Note: the PDK is modified. The flow below ran on IHP SG13G2 with a modified .lib file, in which the cells' delays, pin capacitances and power were randomly rescaled. The results are therefore not those of the original IHP SG13G2. The other PDK files (.lef, .gds, wire RC) are unchanged.

## src/rtl/breg_loader.sv

```systemverilog
// Byte-stream register-bank loader: packs MSB-first bytes into 32-bit words
// and writes them to ascending addresses 0..NREG-1, one write cycle per word.
module breg_loader #(
  parameter int NREG = 32
) (
  input  logic        clk,
  input  logic        rst,
  input  logic        Start,
  input  logic [7:0]  ByteIn,
  input  logic        ByteValid,
  output logic        ByteReady,
  output logic [4:0]  AW,
  output logic [31:0] Di,
  output logic        RegWrite,
  output logic        Busy,
  output logic        Done
);

  typedef enum logic [1:0] {
    S_IDLE  = 2'd0,
    S_RECV  = 2'd1,
    S_WRITE = 2'd2,
    S_DONE  = 2'd3
  } state_t;

  localparam logic [4:0] LAST_IDX = 5'(NREG - 1);

  state_t      state_q;
  logic [1:0]  byte_cnt_q;
  logic [4:0]  idx_q;
  logic [31:0] word_q;
  logic [4:0]  aw_q;
  logic [31:0] di_q;
  logic        regwrite_q;
  logic        ready_q;
  logic        busy_q;
  logic        done_q;

  logic [31:0] word_d;
  logic        accept_d;

  // The 4th byte goes straight into Di so the write strobe rises on that same edge.
  always_comb begin
    word_d   = {word_q[23:0], ByteIn};
    accept_d = ready_q & ByteValid;
  end

  always_ff @(posedge clk or posedge rst) begin
    if (rst) begin
      state_q    <= S_IDLE;
      byte_cnt_q <= 2'd0;
      idx_q      <= 5'd0;
      word_q     <= 32'd0;
      aw_q       <= 5'd0;
      di_q       <= 32'd0;
      regwrite_q <= 1'b0;
      ready_q    <= 1'b0;
      busy_q     <= 1'b0;
      done_q     <= 1'b0;
    end else begin
      regwrite_q <= 1'b0;
      case (state_q)
        S_IDLE: begin
          if (Start) begin
            state_q    <= S_RECV;
            byte_cnt_q <= 2'd0;
            idx_q      <= 5'd0;
            ready_q    <= 1'b1;
            busy_q     <= 1'b1;
          end
        end
        S_RECV: begin
          if (accept_d) begin
            word_q     <= word_d;
            byte_cnt_q <= byte_cnt_q + 2'd1;
            if (byte_cnt_q == 2'd3) begin
              state_q    <= S_WRITE;
              ready_q    <= 1'b0;
              regwrite_q <= 1'b1;
              aw_q       <= idx_q;
              di_q       <= word_d;
            end
          end
        end
        S_WRITE: begin
          if (idx_q == LAST_IDX) begin
            state_q <= S_DONE;
            busy_q  <= 1'b0;
            done_q  <= 1'b1;
          end else begin
            state_q <= S_RECV;
            idx_q   <= idx_q + 5'd1;
            ready_q <= 1'b1;
          end
        end
        S_DONE: begin
          if (Start) begin
            state_q    <= S_RECV;
            byte_cnt_q <= 2'd0;
            idx_q      <= 5'd0;
            ready_q    <= 1'b1;
            busy_q     <= 1'b1;
            done_q     <= 1'b0;
          end
        end
        default: state_q <= S_IDLE;
      endcase
    end
  end

  assign ByteReady = ready_q;
  assign AW        = aw_q;
  assign Di        = di_q;
  assign RegWrite  = regwrite_q;
  assign Busy      = busy_q;
  assign Done      = done_q;

endmodule
```

## config.mk

```make
export PLATFORM = ihp-sg13g2
export DESIGN_NAME = breg_loader
export DESIGN_NICKNAME = d
export VERILOG_FILES = /design/src/rtl/breg_loader.sv
export SDC_FILE = /design/constraint.sdc
export NUM_CORES = 1
export LEC_CHECK = 0
export BUFFER_PORTS_ARGS = -buffer_cell sg13g2_buf_2
export CORE_UTILIZATION = 40
export DETAILED_ROUTE_END_ITERATION = 7
export GPL_TIMING_DRIVEN = 1
export LIB_FILES = /design/modified/sg13g2_stdcell_typ_1p20V_25C.lib
export PLACE_DENSITY = 0.67
export SLEW_MARGIN = 20
export SYNTH_ARGS = -nofsm -noshare
export SYNTH_HDL_FRONTEND = slang
export SYNTH_SLANG_ARGS = --single-unit
```

## constraint.sdc

```tcl
create_clock -name clk -period 1.4 [get_ports clk]
set_clock_uncertainty 0.1 [all_clocks]
set_input_delay 0.07 -clock clk [delete_from_list [all_inputs] [get_ports clk]]
set_output_delay 0.07 -clock clk [all_outputs]
set_load 0.02 [all_outputs]
```

## ihp-sg13g2_excerpts/config.mk

```make
# Some lines of ihp-sg13g2/config.mk
# The design's config.mk overrides what is set with ?=.
export DONT_USE_CELLS += \
sg13g2_lgcp_1 \
sg13g2_sighold \
sg13g2_slgcp_1 \
sg13g2_dfrbp_2
export CORE_MARGIN ?= 17.5
export PLACE_DENSITY ?= 0.65
export MIN_ROUTING_LAYER    ?= Metal2
export MAX_ROUTING_LAYER    ?= Metal5
```

## ihp-sg13g2_excerpts/tech.lef

```lef
# Some lines of ihp-sg13g2/lef/sg13g2_tech.lef
LAYER Metal1
  TYPE ROUTING ;
  DIRECTION HORIZONTAL ;
  PITCH 0.42 ;
  WIDTH 0.16 ;
END Metal1
LAYER Metal2
  TYPE ROUTING ;
  DIRECTION VERTICAL ;
  PITCH 0.48 ;
  WIDTH 0.20 ;
END Metal2
LAYER Metal3
  TYPE ROUTING ;
  DIRECTION HORIZONTAL ;
  PITCH 0.42 ;
  WIDTH 0.20 ;
END Metal3
LAYER Metal4
  TYPE ROUTING ;
  DIRECTION VERTICAL ;
  PITCH 0.48 ;
  WIDTH 0.20 ;
END Metal4
LAYER Metal5
  TYPE ROUTING ;
  DIRECTION HORIZONTAL ;
  PITCH 0.42 ;
  WIDTH 0.20 ;
END Metal5
# Some lines of ihp-sg13g2/lef/sg13g2_stdcell.lef
SITE CoreSite
  CLASS CORE ;
  SIZE 0.48 BY 3.78 ;
END CoreSite
```

## ihp-sg13g2_excerpts/setRC.tcl

```tcl
# Some lines of ihp-sg13g2/setRC.tcl
# Resistance in kohm and capacitance in pF, per um of wire. Final timing uses extracted values instead.
set_layer_rc -layer Metal2 -resistance 2.53519E-03 -capacitance 1.69121E-04
set_layer_rc -layer Metal3 -resistance 1.54329E-03 -capacitance 1.82832E-04
set_layer_rc -layer Metal4 -resistance 6.31424E-04 -capacitance 1.66454E-04
set_layer_rc -layer Metal5 -resistance 6.84051E-04 -capacitance 8.57431E-05
set_wire_rc -signal -resistance 2.07259E-03 -capacitance 1.73072E-04
set_wire_rc -clock -resistance 2.48603E-03 -capacitance 1.44812E-04
```

## ihp-sg13g2_excerpts/modified/cells.lib

```liberty
/* modified .lib: these are not the original PDK's values */
/* An excerpt, not the whole library; the values are the modified ones that the flow read. It holds,
   for a selection of cell families, the type with the most instances after synthesis (run 1). Some
   cells of the worst setup path after synthesis (run 1) are included. Delay tables are given for
   some arcs of that path, cut to the rows and columns near its slews and loads. Where several
   tables fit an arc's edges, the slowest sets its delay; tables that set no delay on this path are
   left out. Further tables are examples, with their first few index points only. Other cells,
   attributes and tables are omitted. */
/* /design/modified/sg13g2_stdcell_typ_1p20V_25C.lib (modified) */
library (sg13g2_stdcell_typ_1p20V_25C) {
  delay_model : table_lookup;
  capacitive_load_unit (1,pf);
  leakage_power_unit : "1pW";
  time_unit : "1ns";
  voltage_unit : "1V";
  nom_voltage : 1.2;
  power_lut_template (POWER_7x7ds1) {
    variable_1 : input_transition_time;
    variable_2 : total_output_net_capacitance;
  }
  lu_table_template (TIMING_DELAY_7x7ds1) {
    variable_1 : input_net_transition;
    variable_2 : total_output_net_capacitance;
  }
  power_lut_template (passive_POWER_7x1ds1) {
    variable_1 : input_transition_time;
  }
  cell (sg13g2_a21o_1) {
    area : 12.7008;
    pin (X) {
      direction : "output";
      function : "((A1*A2)+B1)";
      max_capacitance : 0.3;
      timing () {
        related_pin : "B1";
        timing_sense : positive_unate;
        timing_type : combinational;
        when : "(A1 * !A2)";
        cell_fall (TIMING_DELAY_7x7ds1) {
          index_1 ("0.0186, 0.0966");
          index_2 ("0.001, 0.0234");
          values ( \
            "0.073915, 0.126897", \
            "0.100491, 0.153779" \
          );
        }
      }
    }
    pin (A1) {
      direction : "input";
      capacitance : 0.00285346;
    }
    pin (A2) {
      direction : "input";
      capacitance : 0.00294771;
    }
    pin (B1) {
      direction : "input";
      capacitance : 0.00276321;
    }
  }
  cell (sg13g2_a21oi_1) {
    area : 9.072;
    cell_leakage_power : 42.3565;
    pin (Y) {
      direction : "output";
      function : "!((A1*A2)+B1)";
      max_capacitance : 0.3;
      internal_power () {
        related_pin : "B1";
        rise_power (POWER_7x7ds1) {
          index_1 ("0.0186, 0.0966");
          index_2 ("0.001, 0.0234, 0.039");
          values ( \
            "0.0040127, 0.00481332, 0.00473946", \
            "0.00390634, 0.00436802, 0.00445396" \
          );
        }
      }
    }
    pin (A1) {
      direction : "input";
      capacitance : 0.00316462;
    }
    pin (A2) {
      direction : "input";
      capacitance : 0.00320196;
    }
    pin (B1) {
      direction : "input";
      capacitance : 0.0030222;
    }
  }
  cell (sg13g2_and3_1) {
    area : 12.7008;
    cell_leakage_power : 93.8637;
    pin (X) {
      direction : "output";
      function : "(A*B*C)";
      max_capacitance : 0.3;
      timing () {
        related_pin : "A";
        timing_sense : positive_unate;
        timing_type : combinational;
        cell_rise (TIMING_DELAY_7x7ds1) {
          index_1 ("0.0186, 0.0966");
          index_2 ("0.001, 0.0234");
          values ( \
            "0.0683243, 0.125786", \
            "0.092492, 0.150342" \
          );
        }
      }
    }
    pin (A) {
      direction : "input";
      capacitance : 0.00258643;
    }
    pin (B) {
      direction : "input";
      capacitance : 0.0025647;
    }
    pin (C) {
      direction : "input";
      capacitance : 0.00257293;
    }
  }
  cell (sg13g2_buf_2) {
    area : 9.072;
    cell_leakage_power : 101.665;
    pin (X) {
      direction : "output";
      function : "A";
      max_capacitance : 0.6;
    }
    pin (A) {
      direction : "input";
      capacitance : 0.00201683;
    }
  }
  cell (sg13g2_buf_8) {
    area : 23.5872;
    pin (X) {
      direction : "output";
      function : "A";
      max_capacitance : 2.4;
      timing () {
        related_pin : "A";
        timing_sense : positive_unate;
        timing_type : combinational;
        cell_fall (TIMING_DELAY_7x7ds1) {
          index_1 ("0.0186, 0.0966");
          index_2 ("0.001, 0.1872, 0.312");
          values ( \
            "0.0384549, 0.0784362, 0.100224", \
            "0.0611208, 0.10184, 0.123665" \
          );
        }
      }
    }
    pin (A) {
      direction : "input";
      capacitance : 0.00659565;
    }
  }
  cell (sg13g2_dfrbpq_1) {
    area : 48.9888;
    cell_leakage_power : 245.048;
    pin (Q) {
      direction : "output";
      function : "IQ";
      max_capacitance : 0.3;
      timing () {
        related_pin : "CLK";
        timing_sense : non_unate;
        timing_type : rising_edge;
        cell_fall (TIMING_DELAY_7x7ds1) {
          index_1 ("0.0186, 0.0966");
          index_2 ("0.001, 0.0234");
          values ( \
            "0.121885, 0.165203", \
            "0.151596, 0.195014" \
          );
        }
      }
    }
    pin (CLK) {
      direction : "input";
      capacitance : 0.00243732;
      internal_power () {
        rise_power (passive_POWER_7x1ds1) {
          index_1 ("0.0186, 0.0966");
          values ( \
            "0.0192214, 0.0185493" \
          );
        }
      }
    }
    pin (D) {
      direction : "input";
      capacitance : 0.00124927;
    }
    pin (RESET_B) {
      direction : "input";
      capacitance : 0.00447626;
    }
    ff (IQ,IQN) {
      clear : "RESET_B'";
      clocked_on : "CLK";
      next_state : "D";
    }
  }
  cell (sg13g2_inv_1) {
    area : 5.4432;
    cell_leakage_power : 50.4026;
    pin (Y) {
      direction : "output";
      function : "!(A)";
      max_capacitance : 0.3;
      timing () {
        related_pin : "A";
        timing_sense : negative_unate;
        timing_type : combinational;
        cell_rise (TIMING_DELAY_7x7ds1) {
          index_1 ("0.0186, 0.0966");
          index_2 ("0.001, 0.0234, 0.039");
          values ( \
            "0.0220042, 0.0908397, 0.137107", \
            "0.0426217, 0.136296, 0.184406" \
          );
        }
      }
    }
    pin (A) {
      direction : "input";
      capacitance : 0.00263805;
    }
  }
  cell (sg13g2_mux2_1) {
    area : 18.144;
    cell_leakage_power : 98.5356;
    pin (X) {
      direction : "output";
      function : "(!S*A0)+(S*A1)";
      max_capacitance : 0.3;
      timing () {
        related_pin : "S";
        timing_sense : negative_unate;
        timing_type : combinational;
        when : "(A0 * !A1)";
        cell_fall (TIMING_DELAY_7x7ds1) {
          index_1 ("0.0966, 0.174, 0.3294");
          index_2 ("0.001, 0.0234");
          values ( \
            "0.103195, 0.142798", \
            "0.11596, 0.155492", \
            "0.134269, 0.173858" \
          );
        }
      }
      internal_power () {
        related_pin : "S";
        rise_power (POWER_7x7ds1) {
          index_1 ("0.0186, 0.0966, 0.174");
          index_2 ("0.001, 0.0234, 0.039");
          values ( \
            "0.00907677, 0.00945737, 0.00948487", \
            "0.00898543, 0.00934673, 0.00940513", \
            "0.00895423, 0.00924473, 0.00930633" \
          );
        }
      }
    }
    pin (A0) {
      direction : "input";
      capacitance : 0.0030308;
    }
    pin (A1) {
      direction : "input";
      capacitance : 0.00314422;
    }
    pin (S) {
      direction : "input";
      capacitance : 0.00550484;
    }
  }
  cell (sg13g2_nand2_1) {
    area : 7.2576;
    cell_leakage_power : 38.1854;
    pin (Y) {
      direction : "output";
      function : "!(A*B)";
      max_capacitance : 0.3;
    }
    pin (A) {
      direction : "input";
      capacitance : 0.0026262;
    }
    pin (B) {
      direction : "input";
      capacitance : 0.00271009;
    }
  }
  cell (sg13g2_nand2b_2) {
    area : 14.5152;
    pin (Y) {
      direction : "output";
      function : "!(!A_N*B)";
      max_capacitance : 0.6;
      timing () {
        related_pin : "A_N";
        timing_sense : positive_unate;
        timing_type : combinational;
        cell_fall (TIMING_DELAY_7x7ds1) {
          index_1 ("0.0186, 0.0966");
          index_2 ("0.001, 0.0468");
          values ( \
            "0.0715816, 0.159998", \
            "0.104029, 0.192636" \
          );
        }
      }
    }
    pin (A_N) {
      direction : "input";
      capacitance : 0.00200171;
    }
    pin (B) {
      direction : "input";
      capacitance : 0.00511025;
    }
  }
  cell (sg13g2_nor2_1) {
    area : 7.2576;
    cell_leakage_power : 56.388;
    pin (Y) {
      direction : "output";
      function : "!(A+B)";
      max_capacitance : 0.3;
    }
    pin (A) {
      direction : "input";
      capacitance : 0.00294946;
    }
    pin (B) {
      direction : "input";
      capacitance : 0.00283149;
    }
  }
  cell (sg13g2_nor3_2) {
    area : 16.3296;
    pin (Y) {
      direction : "output";
      function : "!(A+B+C)";
      max_capacitance : 0.6;
      timing () {
        related_pin : "A";
        timing_sense : negative_unate;
        timing_type : combinational;
        cell_rise (TIMING_DELAY_7x7ds1) {
          index_1 ("0.0186, 0.0966");
          index_2 ("0.001, 0.0468");
          values ( \
            "0.0712168, 0.280003", \
            "0.0967882, 0.307908" \
          );
        }
      }
    }
    pin (A) {
      direction : "input";
      capacitance : 0.0055869;
    }
    pin (B) {
      direction : "input";
      capacitance : 0.00557925;
    }
    pin (C) {
      direction : "input";
      capacitance : 0.00540469;
    }
  }
  cell (sg13g2_o21ai_1) {
    area : 9.072;
    cell_leakage_power : 79.7832;
    pin (Y) {
      direction : "output";
      function : "!((A1+A2)*B1)";
      max_capacitance : 0.3;
      timing () {
        related_pin : "A1";
        timing_sense : negative_unate;
        timing_type : combinational;
        cell_rise (TIMING_DELAY_7x7ds1) {
          index_1 ("0.0186, 0.0966, 0.174");
          index_2 ("0.001, 0.0234, 0.039");
          values ( \
            "0.0614942, 0.205737, 0.304505", \
            "0.0877204, 0.235549, 0.334578", \
            "0.104773, 0.261064, 0.360455" \
          );
        }
      }
    }
    pin (A1) {
      direction : "input";
      capacitance : 0.00367499;
    }
    pin (A2) {
      direction : "input";
      capacitance : 0.00364125;
    }
    pin (B1) {
      direction : "input";
      capacitance : 0.0034985;
    }
  }
}
```

Results with the modified .lib:
# The excerpt's cells in the synthesized netlist (run 1)
synth_cells_by_type:
  columns: ["cell_type", "count", "area_um2"]
  rows:
  - ["dfrbpq_1", 74, 3625.2]
  - ["mux2_1", 63, 1143.1]
  - ["a21oi_1", 11, 99.8]
  - ["o21ai_1", 9, 81.6]
  - ["inv_1", 7, 38.1]
  - ["buf_2", 6, 54.4]
  - ["nand2_1", 6, 43.5]
  - ["nor2_1", 5, 36.3]
  - ["a21o_1", 4, 50.8]
  - ["buf_8", 2, 47.2]
  - ["nor3_2", 2, 32.7]
  - ["nand2b_2", 2, 29.0]
  - ["and3_1", 2, 25.4]
  - ["types not in the excerpt (11)", 20, 192.3]
  - ["all cells", 213, 5499.4]

# Cell delays on the worst setup path before layout (run 1)
# Ideal clock, no wire load.
synth_path_start:
  path_kind: "reg2reg"
  launch_clock_arrival_ns: 0.0000
synth_arcs:
  columns: ["cell_type", "arc", "edges", "input_slew_ns", "load_pF", "cell_delay_ns", "out_arrival_ns"]
  rows:
  - ["dfrbpq_1", "CLK->Q", "rise->fall", 0.0000, 0.0115, 0.1351, 0.1351]
  - ["buf_8", "A->X", "fall->fall", 0.0353, 0.0276, 0.0490, 0.1842]
  - ["nand2b_2", "A_N->Y", "fall->fall", 0.0161, 0.0267, 0.1201, 0.3043]
  - ["nor3_2", "A->Y", "fall->rise", 0.0795, 0.0112, 0.1379, 0.4422]
  - ["mux2_1", "S->X", "rise->fall", 0.1125, 0.0027, 0.1088, 0.5510]
  - ["a21o_1", "B1->X", "fall->fall", 0.0225, 0.0013, 0.0758, 0.6268]
synth_capture:
  arrival_time_ns: 0.6268
  required_ns: 1.2074
  slack_ns: 0.5805

Results with the modified .lib:
==> flow_metrics.env, run 1 <==
export IMPL_outcome="finished with violations"
export IMPL_violations="fanout limit"
export IMPL_drive_gt1_share_pct=24.8
export IMPL_drv_fanout=1
export IMPL_hold_viol=0
export IMPL_tns_ns=0
export IMPL_syn2layout_area_growth_pct=19.7
export IMPL_die_area_um2=23200
export IMPL_critPathCaptureType="flop"
export IMPL_postCtsSetupRepairBufs=0
export IMPL_rr_startpoint="state_q[1]"
export IMPL_fin_crit_sh_pct=74.4
export IMPL_p_leak_nw=184
export IMPL_finalNetCount=318
export IMPL_switchingPower_w=0.00152
export IMPL_antenna_found_initial=0
export IMPL_fmax_mhz=960
export IMPL_finalMaxSlewViolations=0
export IMPL_setup_worst_path_end="Di[15]"
export IMPL_power_density_nw_per_um2=1640
export IMPL_synth_flop_cell="dfrbpq_1"
export IMPL_comb_power_share_pct=16.1
export IMPL_num_vias=1816
export IMPL_nWellTaps=0
export IMPL_core_um2=13200
export IMPL_gp_congestion=0.481
export IMPL_dpl_cell_count=279
export IMPL_yosysSeqAreaShare_pct=65.9
export IMPL_ir_drop_v=0.00877
export IMPL_cp_required_ns=1.38
export IMPL_boundaryPins=53
export IMPL_htree_levels=4
export IMPL_track_usage_pct=5.26
export IMPL_worstPathMaxFanout=8
export IMPL_die_x_um=152
export IMPL_cts_buffer_depth=2
export IMPL_clk_pin_slew_worst_paths_ns=0.02
export IMPL_synthDistinctLibCells=24
export IMPL_seqPwrFrac_pct=67.8
export IMPL_rsz0062_at_grt="no"
export IMPL_worstSetupPathType="flop to flop"
export IMPL_viasPerCell=5.86
export IMPL_synth_net_count=225
export IMPL_tightest_slew_ns=0.344
export IMPL_r2r_slack_ns=0.36
export IMPL_p_int_w=0.00929
export IMPL_fill_cells=737
export IMPL_dr_first_iter_drc_count=99
export IMPL_yosysWarnings=1
export IMPL_drc=0
export IMPL_rr_worst_depth=5
export IMPL_hold_class="input pin to flop"
export IMPL_num_rows=30
export IMPL_switching_share_pct=14.1
export IMPL_wirelength_um=8400
export IMPL_diodes=0
export IMPL_startpoint_type="flop"
export IMPL_clockRootBuffer="buf_4"
export IMPL_synth_seq_cells=74
export IMPL_start_util_pct=41.6
export IMPL_reg2reg_to="Di[15]"
export IMPL_firstDrtPassIters=4
export IMPL_detail_route_antenna_nets=0
export IMPL_grt_pass1_wl_um=13700
export IMPL_crit_arrival_ns=1.02
export IMPL_crit_path_start="state_q[1]"
export IMPL_pwr_share_clk_pct=16.2
export IMPL_clock_latency_ns=0.17
export IMPL_grt_max_degree=17
export IMPL_post_drt_wl_per_cell_um=27.1
export IMPL_cts_tree="done"
export IMPL_multi_input_area_um2=1690
export IMPL_finalSetupViolations=0
export IMPL_seqCellArea_um2=3630
export IMPL_fin_crit_ns=1.04
export IMPL_slew_headroom_pct=86.3
export IMPL_max_cap_violations=0
export IMPL_syn_area_um2=5500
export IMPL_fp_dieH_um=152
export IMPL_numCtsBuffers=17
export IMPL_first_global_vias=2097
export IMPL_layout_cells_non_filler=310
export IMPL_postSynthCellCount=213
export IMPL_clock_sinks=74
export IMPL_io_buffers=52
export IMPL_hpwl_um=6260
export IMPL_syn_area_per_cell_um2=25.8
export IMPL_grt_ovfl_total=0
[state kept, by name (all words and copies together), names as in the netlist]
register	flops
AW	5
Busy	1
ByteReady	1
Di	32
Done	1
RegWrite	1
byte_cnt_q	2
idx_q	5
state_q	2
word_q	24
[power by group through the flow]
stage | sequential, W | clock, W | combinational (W)
after global placement | 0.00735 | 0 | 0.00171
after detailed placement | 0.00738 | 0 | 0.00174
after floorplan | 0.00749 | 0 | 0.000998
after global routing | 0.00743 | 0.00187 | 0.00188
final | 0.00733 | 0.00175 | 0.00174
after CTS | 0.00736 | 0.00178 | 0.00176
[cell families after synthesis]
group,share of synthesized area (%)
buf+inv,3.33
flops,65.9
mux,20.8
simple gates,5.54
compound gates,4.42
[per-stage QoR]
stage               area [um2]  util, %  total power [W]  worst slack (ns)  hold slack (ns)
floorplan                 5500        -          0.00849             0.483           0.0533
global placement          6030     45.6          0.00906             0.431           0.0943
detailed placement        6030     45.6          0.00912             0.362           0.0952
CTS                       6580     49.8           0.0109             0.352          0.00622
global route              6580     49.8           0.0112             0.289           0.0127
finish                    6580     49.8           0.0108             0.358           0.0100
[worst min path at each step]
stage,from,endpoint,depth (start not counted)
detailed placement,ByteIn[7],word_q[7],2
floorplan,ByteIn[1],Di[1],1
global route,ByteValid,RegWrite,3
global placement,ByteIn[7],Di[7],2
CTS,ByteValid,RegWrite,3
finish,ByteValid,RegWrite,3
[area by class of cell]
cell class / count / share of cell area (%)
clock inverter: 6 / 0.496
multi-input combinational: 119 / 25.7
inverter: 7 / 0.606
timing repair buffer: 87 / 12.2
clock buffer: 17 / 5.95
sequential: 74 / 55.1
[what timing repair did]
action / in CTS / in global routing
hold buffers: 8 / 0
gates resized for setup: 0 / 0
endpoints found under the hold margin: 16 / 0
[per-layer routing]
layer	part of all wire [%]	wire (um)	vias to the layer above	global-route usage, %
Metal5	0	0	-	0
Metal4	0.36	30	0	0
Metal3	42	3560	8	7.79
Metal2	57	4810	814	14.0
Metal1	-	-	994	-
[cell usage after synthesis (3+ instances only)]
master	count	area [um2]
a21o_1	4	50.8
a21oi_1	11	99.8
buf_1	4	29.0
buf_2	6	54.4
dfrbpq_1	74	3630
inv_1	7	38.1
mux2_1	63	1140
nand2_1	6	43.5
nand3_1	3	27.2
nand4_1	3	32.7
nor2_1	5	36.3
o21ai_1	9	81.6
[cells in the final DEF (no fill, tap or decap), types with 3 or more instances in the layout]
cell	count
nand3_1	3
buf_2	54
dlygate4sd3_1	8
nand4_1	3
dfrbpq_1	74
mux2_1	63
o21ai_1	9
a21oi_1	11
a21o_1	4
nor2_1	5
buf_8	16
buf_1	25
nand2_1	6
inv_1	12
[critical path: stages (launching register included)]
cell,delay (ns)
dfrbpq_1,0.17
nand2b_2,0.13
nor3_2,0.19
buf_2,0.10
buf_1,0.14
mux2_1,0.12
No activity file was read; power rests on OpenSTA's default activity.
==> run 2: changes to the inputs <==
clock period = 0.9 ns   (was 1.4 ns; I/O delays follow)
Results with the modified .lib:
==> run 2 against run 1 <==
  * The run still ends with fanout limit unresolved
  * Register-to-register slack got worse by 0.30 ns
  * Critical endpoint is now Di[17]
  * Sequential share of layout area fell by 1.1 points
  * Global-route usage fell by 0.15 points
  * Highest routed layer unchanged
  * Clock power rose by 55%
  * Non-clock buffer count rose by 13
  * Clock-buffer cell count did not move
  * Total power rose by 56%
==> flow_metrics.env, run 2 (synthesized netlist as in run 1, its figures left out) <==
export IMPL_pwr_share_clk_pct=16.1
export IMPL_gp_congestion=0.472
export IMPL_reg2reg_to="Di[17]"
export IMPL_comb_power_share_pct=16.7
export IMPL_final_common_cell="dfrbpq_1"
export IMPL_grt_ovfl_total=0
export IMPL_startpoint_type="flop"
export IMPL_htree_levels=4
export IMPL_fin_crit_sh_pct=93.5
export IMPL_critPathCaptureType="flop"
export IMPL_clock_sinks=74
export IMPL_clock_latency_ns=0.17
export IMPL_drive_gt1_share_pct=26.9
export IMPL_tightest_slew_ns=0.142
export IMPL_track_usage_pct=5.12
export IMPL_layout_cells_non_filler=323
export IMPL_hold_class="input pin to flop"
export IMPL_drc=0
export IMPL_ir_drop_v=0.0411
export IMPL_dr_first_iter_drc_count=69
export IMPL_grt_pass1_wl_um=13100
export IMPL_num_vias=1838
export IMPL_boundaryPins=53
export IMPL_p_int_w=0.0146
export IMPL_post_drt_wl_per_cell_um=25.5
export IMPL_num_rows=30
export IMPL_seqCellArea_um2=3630
export IMPL_start_util_pct=41.6
export IMPL_fin_crit_ns=0.842
export IMPL_nWellTaps=0
export IMPL_rsz0062_at_grt="no"
export IMPL_slew_headroom_pct=94.3
export IMPL_diodes=0
export IMPL_die_area_um2=23200
export IMPL_wirelength_um=8220
export IMPL_multi_input_area_um2=1690
export IMPL_drv_fanout=1
export IMPL_clockRootBuffer="buf_4"
export IMPL_viasPerCell=5.69
export IMPL_hold_viol=0
export IMPL_worstSetupPathType="flop to flop"
export IMPL_hpwl_um=6130
export IMPL_fill_cells=718
export IMPL_outcome="finished with violations"
export IMPL_dpl_cell_count=289
export IMPL_max_cap_violations=0
export IMPL_fmax_mhz=1190
export IMPL_crit_path_start="state_q[1]"
export IMPL_rr_startpoint="state_q[1]"
export IMPL_cp_required_ns=0.88
export IMPL_rr_worst_depth=5
export IMPL_die_x_um=152
export IMPL_antenna_found_initial=0
export IMPL_crit_arrival_ns=0.82
export IMPL_cts_tree="done"
export IMPL_cts_buffer_depth=2
export IMPL_power_density_nw_per_um2=2520
export IMPL_finalSetupViolations=0
export IMPL_violations="fanout limit"
export IMPL_largest_reg_flops=32
export IMPL_p_leak_nw=183
export IMPL_numCtsBuffers=17
export IMPL_detail_route_antenna_nets=0
export IMPL_core_um2=13200
export IMPL_switchingPower_w=0.00234
export IMPL_io_buffers=52
export IMPL_switching_share_pct=13.9
export IMPL_fp_dieH_um=152
export IMPL_syn2layout_area_growth_pct=22.1
export IMPL_finalMaxSlewViolations=0
export IMPL_final_cell_mix="dfrbpq_1, mux2_1, buf_2"
export IMPL_firstDrtPassIters=4
export IMPL_clk_pin_slew_worst_paths_ns=0.02
export IMPL_worstPathMaxFanout=6
export IMPL_setup_worst_path_end="Di[17]"
export IMPL_grt_max_degree=17
export IMPL_seqPwrFrac_pct=67.3
export IMPL_r2r_slack_ns=0.06
export IMPL_tns_ns=0
export IMPL_first_global_vias=2027
export IMPL_finalNetCount=331
[run 2: cell count changes in the layout (fill, tap and decap cells not counted)]
cell,change
buf_1,+2
buf_2,+9
dlygate4sd3_1,+2
nand2_1,-1
nand2_2,+1
[run 2: how the worst min path moves through the flow]
stage              start  slack [ns]  cells past startpoint            end
2_1_floorplan  ByteIn[1]        0.03                      1          Di[1]
4_1_cts        ByteValid        0.06                      5     state_q[1]
5_1_grt        ByteValid        0.05                      5         Di[22]
3_5_place_dp   ByteIn[6]        0.07                      2      word_q[6]
6_report       ByteValid        0.05                      5  byte_cnt_q[0]
3_3_place_gp   ByteIn[1]        0.07                      2          Di[1]
[run 2: power by group through the flow]
stage	sequential [W]	combinational (W)	clock (W)
2_1_floorplan	0.0117	0.00155	0
6_report	0.0114	0.00282	0.00271
3_3_place_gp	0.0114	0.00277	0
3_5_place_dp	0.0114	0.00281	0
4_1_cts	0.0114	0.00284	0.00277
5_1_grt	0.0115	0.00307	0.00292
[run 2: area by class of cell]
type	count	area share (%)
Clock buffer	17	5.84
Clock inverter	6	0.486
Inverter	7	0.594
Multi-Input combinational cell	119	25.2
Sequential cell	74	54.0
Timing Repair Buffer	100	13.9
[run 2: what timing repair did]
action | CTS | global route
endpoints found under the setup margin | 0 | 22
hold endpoints to repair | 21 | 0
resized for setup | 0 | 2
hold buffers | 10 | 0
setup buffers | 0 | 1
[run 2: critical path, stage by stage, from the launching register on]
cell and delay [ns]:
dfrbpq_1 0.13, nand2b_2 0.11, nor3_2 0.12, buf_2 0.08
buf_1 0.10, mux2_1 0.11
[run 2: through the flow]
step | setup slack, ns | cell area, um2 | hold slack [ns] | utilization [%] | power [W]
final | 0.0584 | 6720 | 0.0505 | 50.8 | 0.0169
after global routing | 0.0165 | 6720 | 0.0525 | 50.8 | 0.0175
after CTS | 0.0434 | 6700 | 0.0568 | 50.7 | 0.0170
after global placement | 0.0604 | 6110 | 0.0706 | 46.2 | 0.0142
after floorplan | 0.00756 | 5500 | 0.0283 | - | 0.0132
after detailed placement | 0.0445 | 6110 | 0.0704 | 46.2 | 0.0142
[run 2: metal layers]
| layer | global-route usage (%) | routed length (um) |
|---|---|---|
| Metal2 | 13.4 | 4630 |
| Metal3 | 7.75 | 3520 |
| Metal4 | 0 | 65 |
| Metal5 | 0 | 0 |
==> run 3: changes to the inputs <==
CELL_PAD_IN_SITES_DETAIL_PLACEMENT = 0   (was unset)
CELL_PAD_IN_SITES_GLOBAL_PLACEMENT = 1   (was unset)
PLACE_DENSITY = 0.76   (was 0.67)
Results with the modified .lib:
==> run 3 against run 2 <==
  * The run still ends with fanout limit unresolved
  * Die area stayed put
  * Final cell count fell by 0.62%
  * Total power fell by 0.13%
  * Fmax grew 2.1%
  * Global-route usage grew 0.14 points
  * First-iteration DRC count is 1.4% higher
  * Design area down 0.43%
  * Sequential share of layout area grew 0.23 points
  * Critical path depth did not move
  * Setup slack improved by 0.018 ns
  * Register-to-register slack gained 0.02 ns
  * Via count down 0.76%
  * Critical path type unchanged
==> flow_metrics.env, run 3 (synthesized netlist as in run 1, its figures left out) <==
export IMPL_outcome="finished with violations"
export IMPL_violations="fanout limit"
export IMPL_final_cell_mix="dfrbpq_1, mux2_1, buf_2"
export IMPL_firstDrtPassIters=4
export IMPL_rsz0062_at_grt="no"
export IMPL_post_drt_wl_per_cell_um=25.5
export IMPL_clock_latency_ns=0.17
export IMPL_htree_levels=4
export IMPL_tns_ns=0
export IMPL_gp_congestion=0.498
export IMPL_setup_ws_ns=0.0759
export IMPL_clock_sinks=74
export IMPL_detail_route_antenna_nets=0
export IMPL_cp_required_ns=0.88
export IMPL_first_global_vias=2059
export IMPL_core_um2=13200
export IMPL_cts_buffer_depth=2
export IMPL_cts_tree="done"
export IMPL_largest_reg_flops=32
export IMPL_dr_first_iter_drc_count=70
export IMPL_tightest_slew_ns=0.123
export IMPL_worstPathMaxFanout=8
export IMPL_die_x_um=152
export IMPL_finalSetupViolations=0
export IMPL_hold_viol=0
export IMPL_p_leak_nw=183
export IMPL_r2r_slack_ns=0.08
export IMPL_pre_cts_slack_ns=0.0409
export IMPL_fmax_mhz=1210
export IMPL_hpwl_um=6170
export IMPL_start_util_pct=41.6
export IMPL_drive_gt1_share_pct=26.2
export IMPL_die_area_um2=23200
export IMPL_rr_worst_depth=5
export IMPL_fin_crit_ns=0.824
export IMPL_diodes=0
export IMPL_critPathCaptureType="flop"
export IMPL_antenna_found_initial=0
export IMPL_fp_dieH_um=152
export IMPL_viasPerCell=5.68
export IMPL_grt_pass1_wl_um=13400
export IMPL_clockRootBuffer="buf_4"
export IMPL_worstSetupPathType="flop to flop"
export IMPL_numCtsBuffers=17
export IMPL_finalMaxSlewViolations=0
export IMPL_final_util_pct=50.5
export IMPL_hold_class="input pin to asynchronous set/reset pin"
export IMPL_crit_arrival_ns=0.81
export IMPL_slew_headroom_pct=95.1
export IMPL_rr_startpoint="state_q[1]"
export IMPL_io_buffers=52
export IMPL_grt_ovfl_total=0
export IMPL_final_common_cell="dfrbpq_1"
export IMPL_clk_pin_slew_worst_paths_ns=0.02
export IMPL_postCtsSetupRepairBufs=0
export IMPL_max_cap_violations=0
export IMPL_boundaryPins=53
export IMPL_finalNetCount=329
export IMPL_reg2reg_to="Di[7]"
export IMPL_fin_crit_sh_pct=91.6
export IMPL_ir_drop_v=0.0251
export IMPL_num_rows=30
export IMPL_drc=0
export IMPL_fill_cells=728
export IMPL_drv_fanout=1
export IMPL_startpoint_type="flop"
export IMPL_track_usage_pct=5.26
export IMPL_nWellTaps=0
export IMPL_syn2layout_area_growth_pct=21.6
export IMPL_num_vias=1824
export IMPL_grt_max_degree=17
export IMPL_power_density_nw_per_um2=2520
export IMPL_wirelength_um=8200
## run 3: critical path, stage by stage (launching register included)
cell and delay, ns:
dfrbpq_1 0.13, nand2b_2 0.10, nor3_2 0.12, buf_2 0.09, buf_2 0.10, mux2_1 0.10
## run 3: how the worst max path moves through the flow
stage | start | end | slack (ns) | depth (start not counted)
6_report | state_q[1] | Di[7] | 0.08 | 5
5_1_grt | state_q[1] | Di[7] | 0.01 | 5
4_1_cts | ByteReady | Di[7] | 0.03 | 5
3_5_place_dp | ByteReady | Di[9] | 0.04 | 5
3_3_place_gp | ByteReady | Di[1] | 0.05 | 5
2_1_floorplan | rst | AW[0] | 0.008 | 1
## run 3: layout make-up
| cell class | instances | area, um2 | share of cell area [%] |
|---|---|---|---|
| clock buffers | 17 | 392 | 5.86 |
| clock inverters | 6 | 32.7 | 0.488 |
| inverters | 7 | 39.9 | 0.597 |
| multi-input cells | 119 | 1690 | 25.3 |
| flip-flops and latches | 74 | 3630 | 54.2 |
| repair buffers | 98 | 902 | 13.5 |
## run 3: power breakdown
part | internal, W | total (W) | switching, W
sequential | 0.0109 | 0.0114 | 0.000500
clock | 0.00197 | 0.00271 | 0.000736
combinational | 0.00167 | 0.00279 | 0.00111
## run 3: stage by stage
step	cell area, um2	power [W]	cells	hold slack [ns]
detailed placement	6110	0.0142	289	0.0717
global route	6690	0.0175	321	0.0406
floorplan	5500	0.0132	213	0.0283
finish	6690	0.0169	321	0.0397
global placement	6110	0.0142	289	0.0690
CTS	6680	0.0170	321	0.0402
## run 3: layer usage
layer   vias up  wire length [um]  track usage [%]
Metal5        -                 0                0
Metal4        0                49                0
Metal3       16              3620             8.06
Metal2      785              4530             13.6
Metal1     1023                 -                -
## run 3: timing repair
action | in CTS | in global routing
gates resized for setup | 0 | 1
hold buffers | 9 | 0
endpoints found under the hold margin | 19 | 0
setup endpoints to repair | 0 | 24
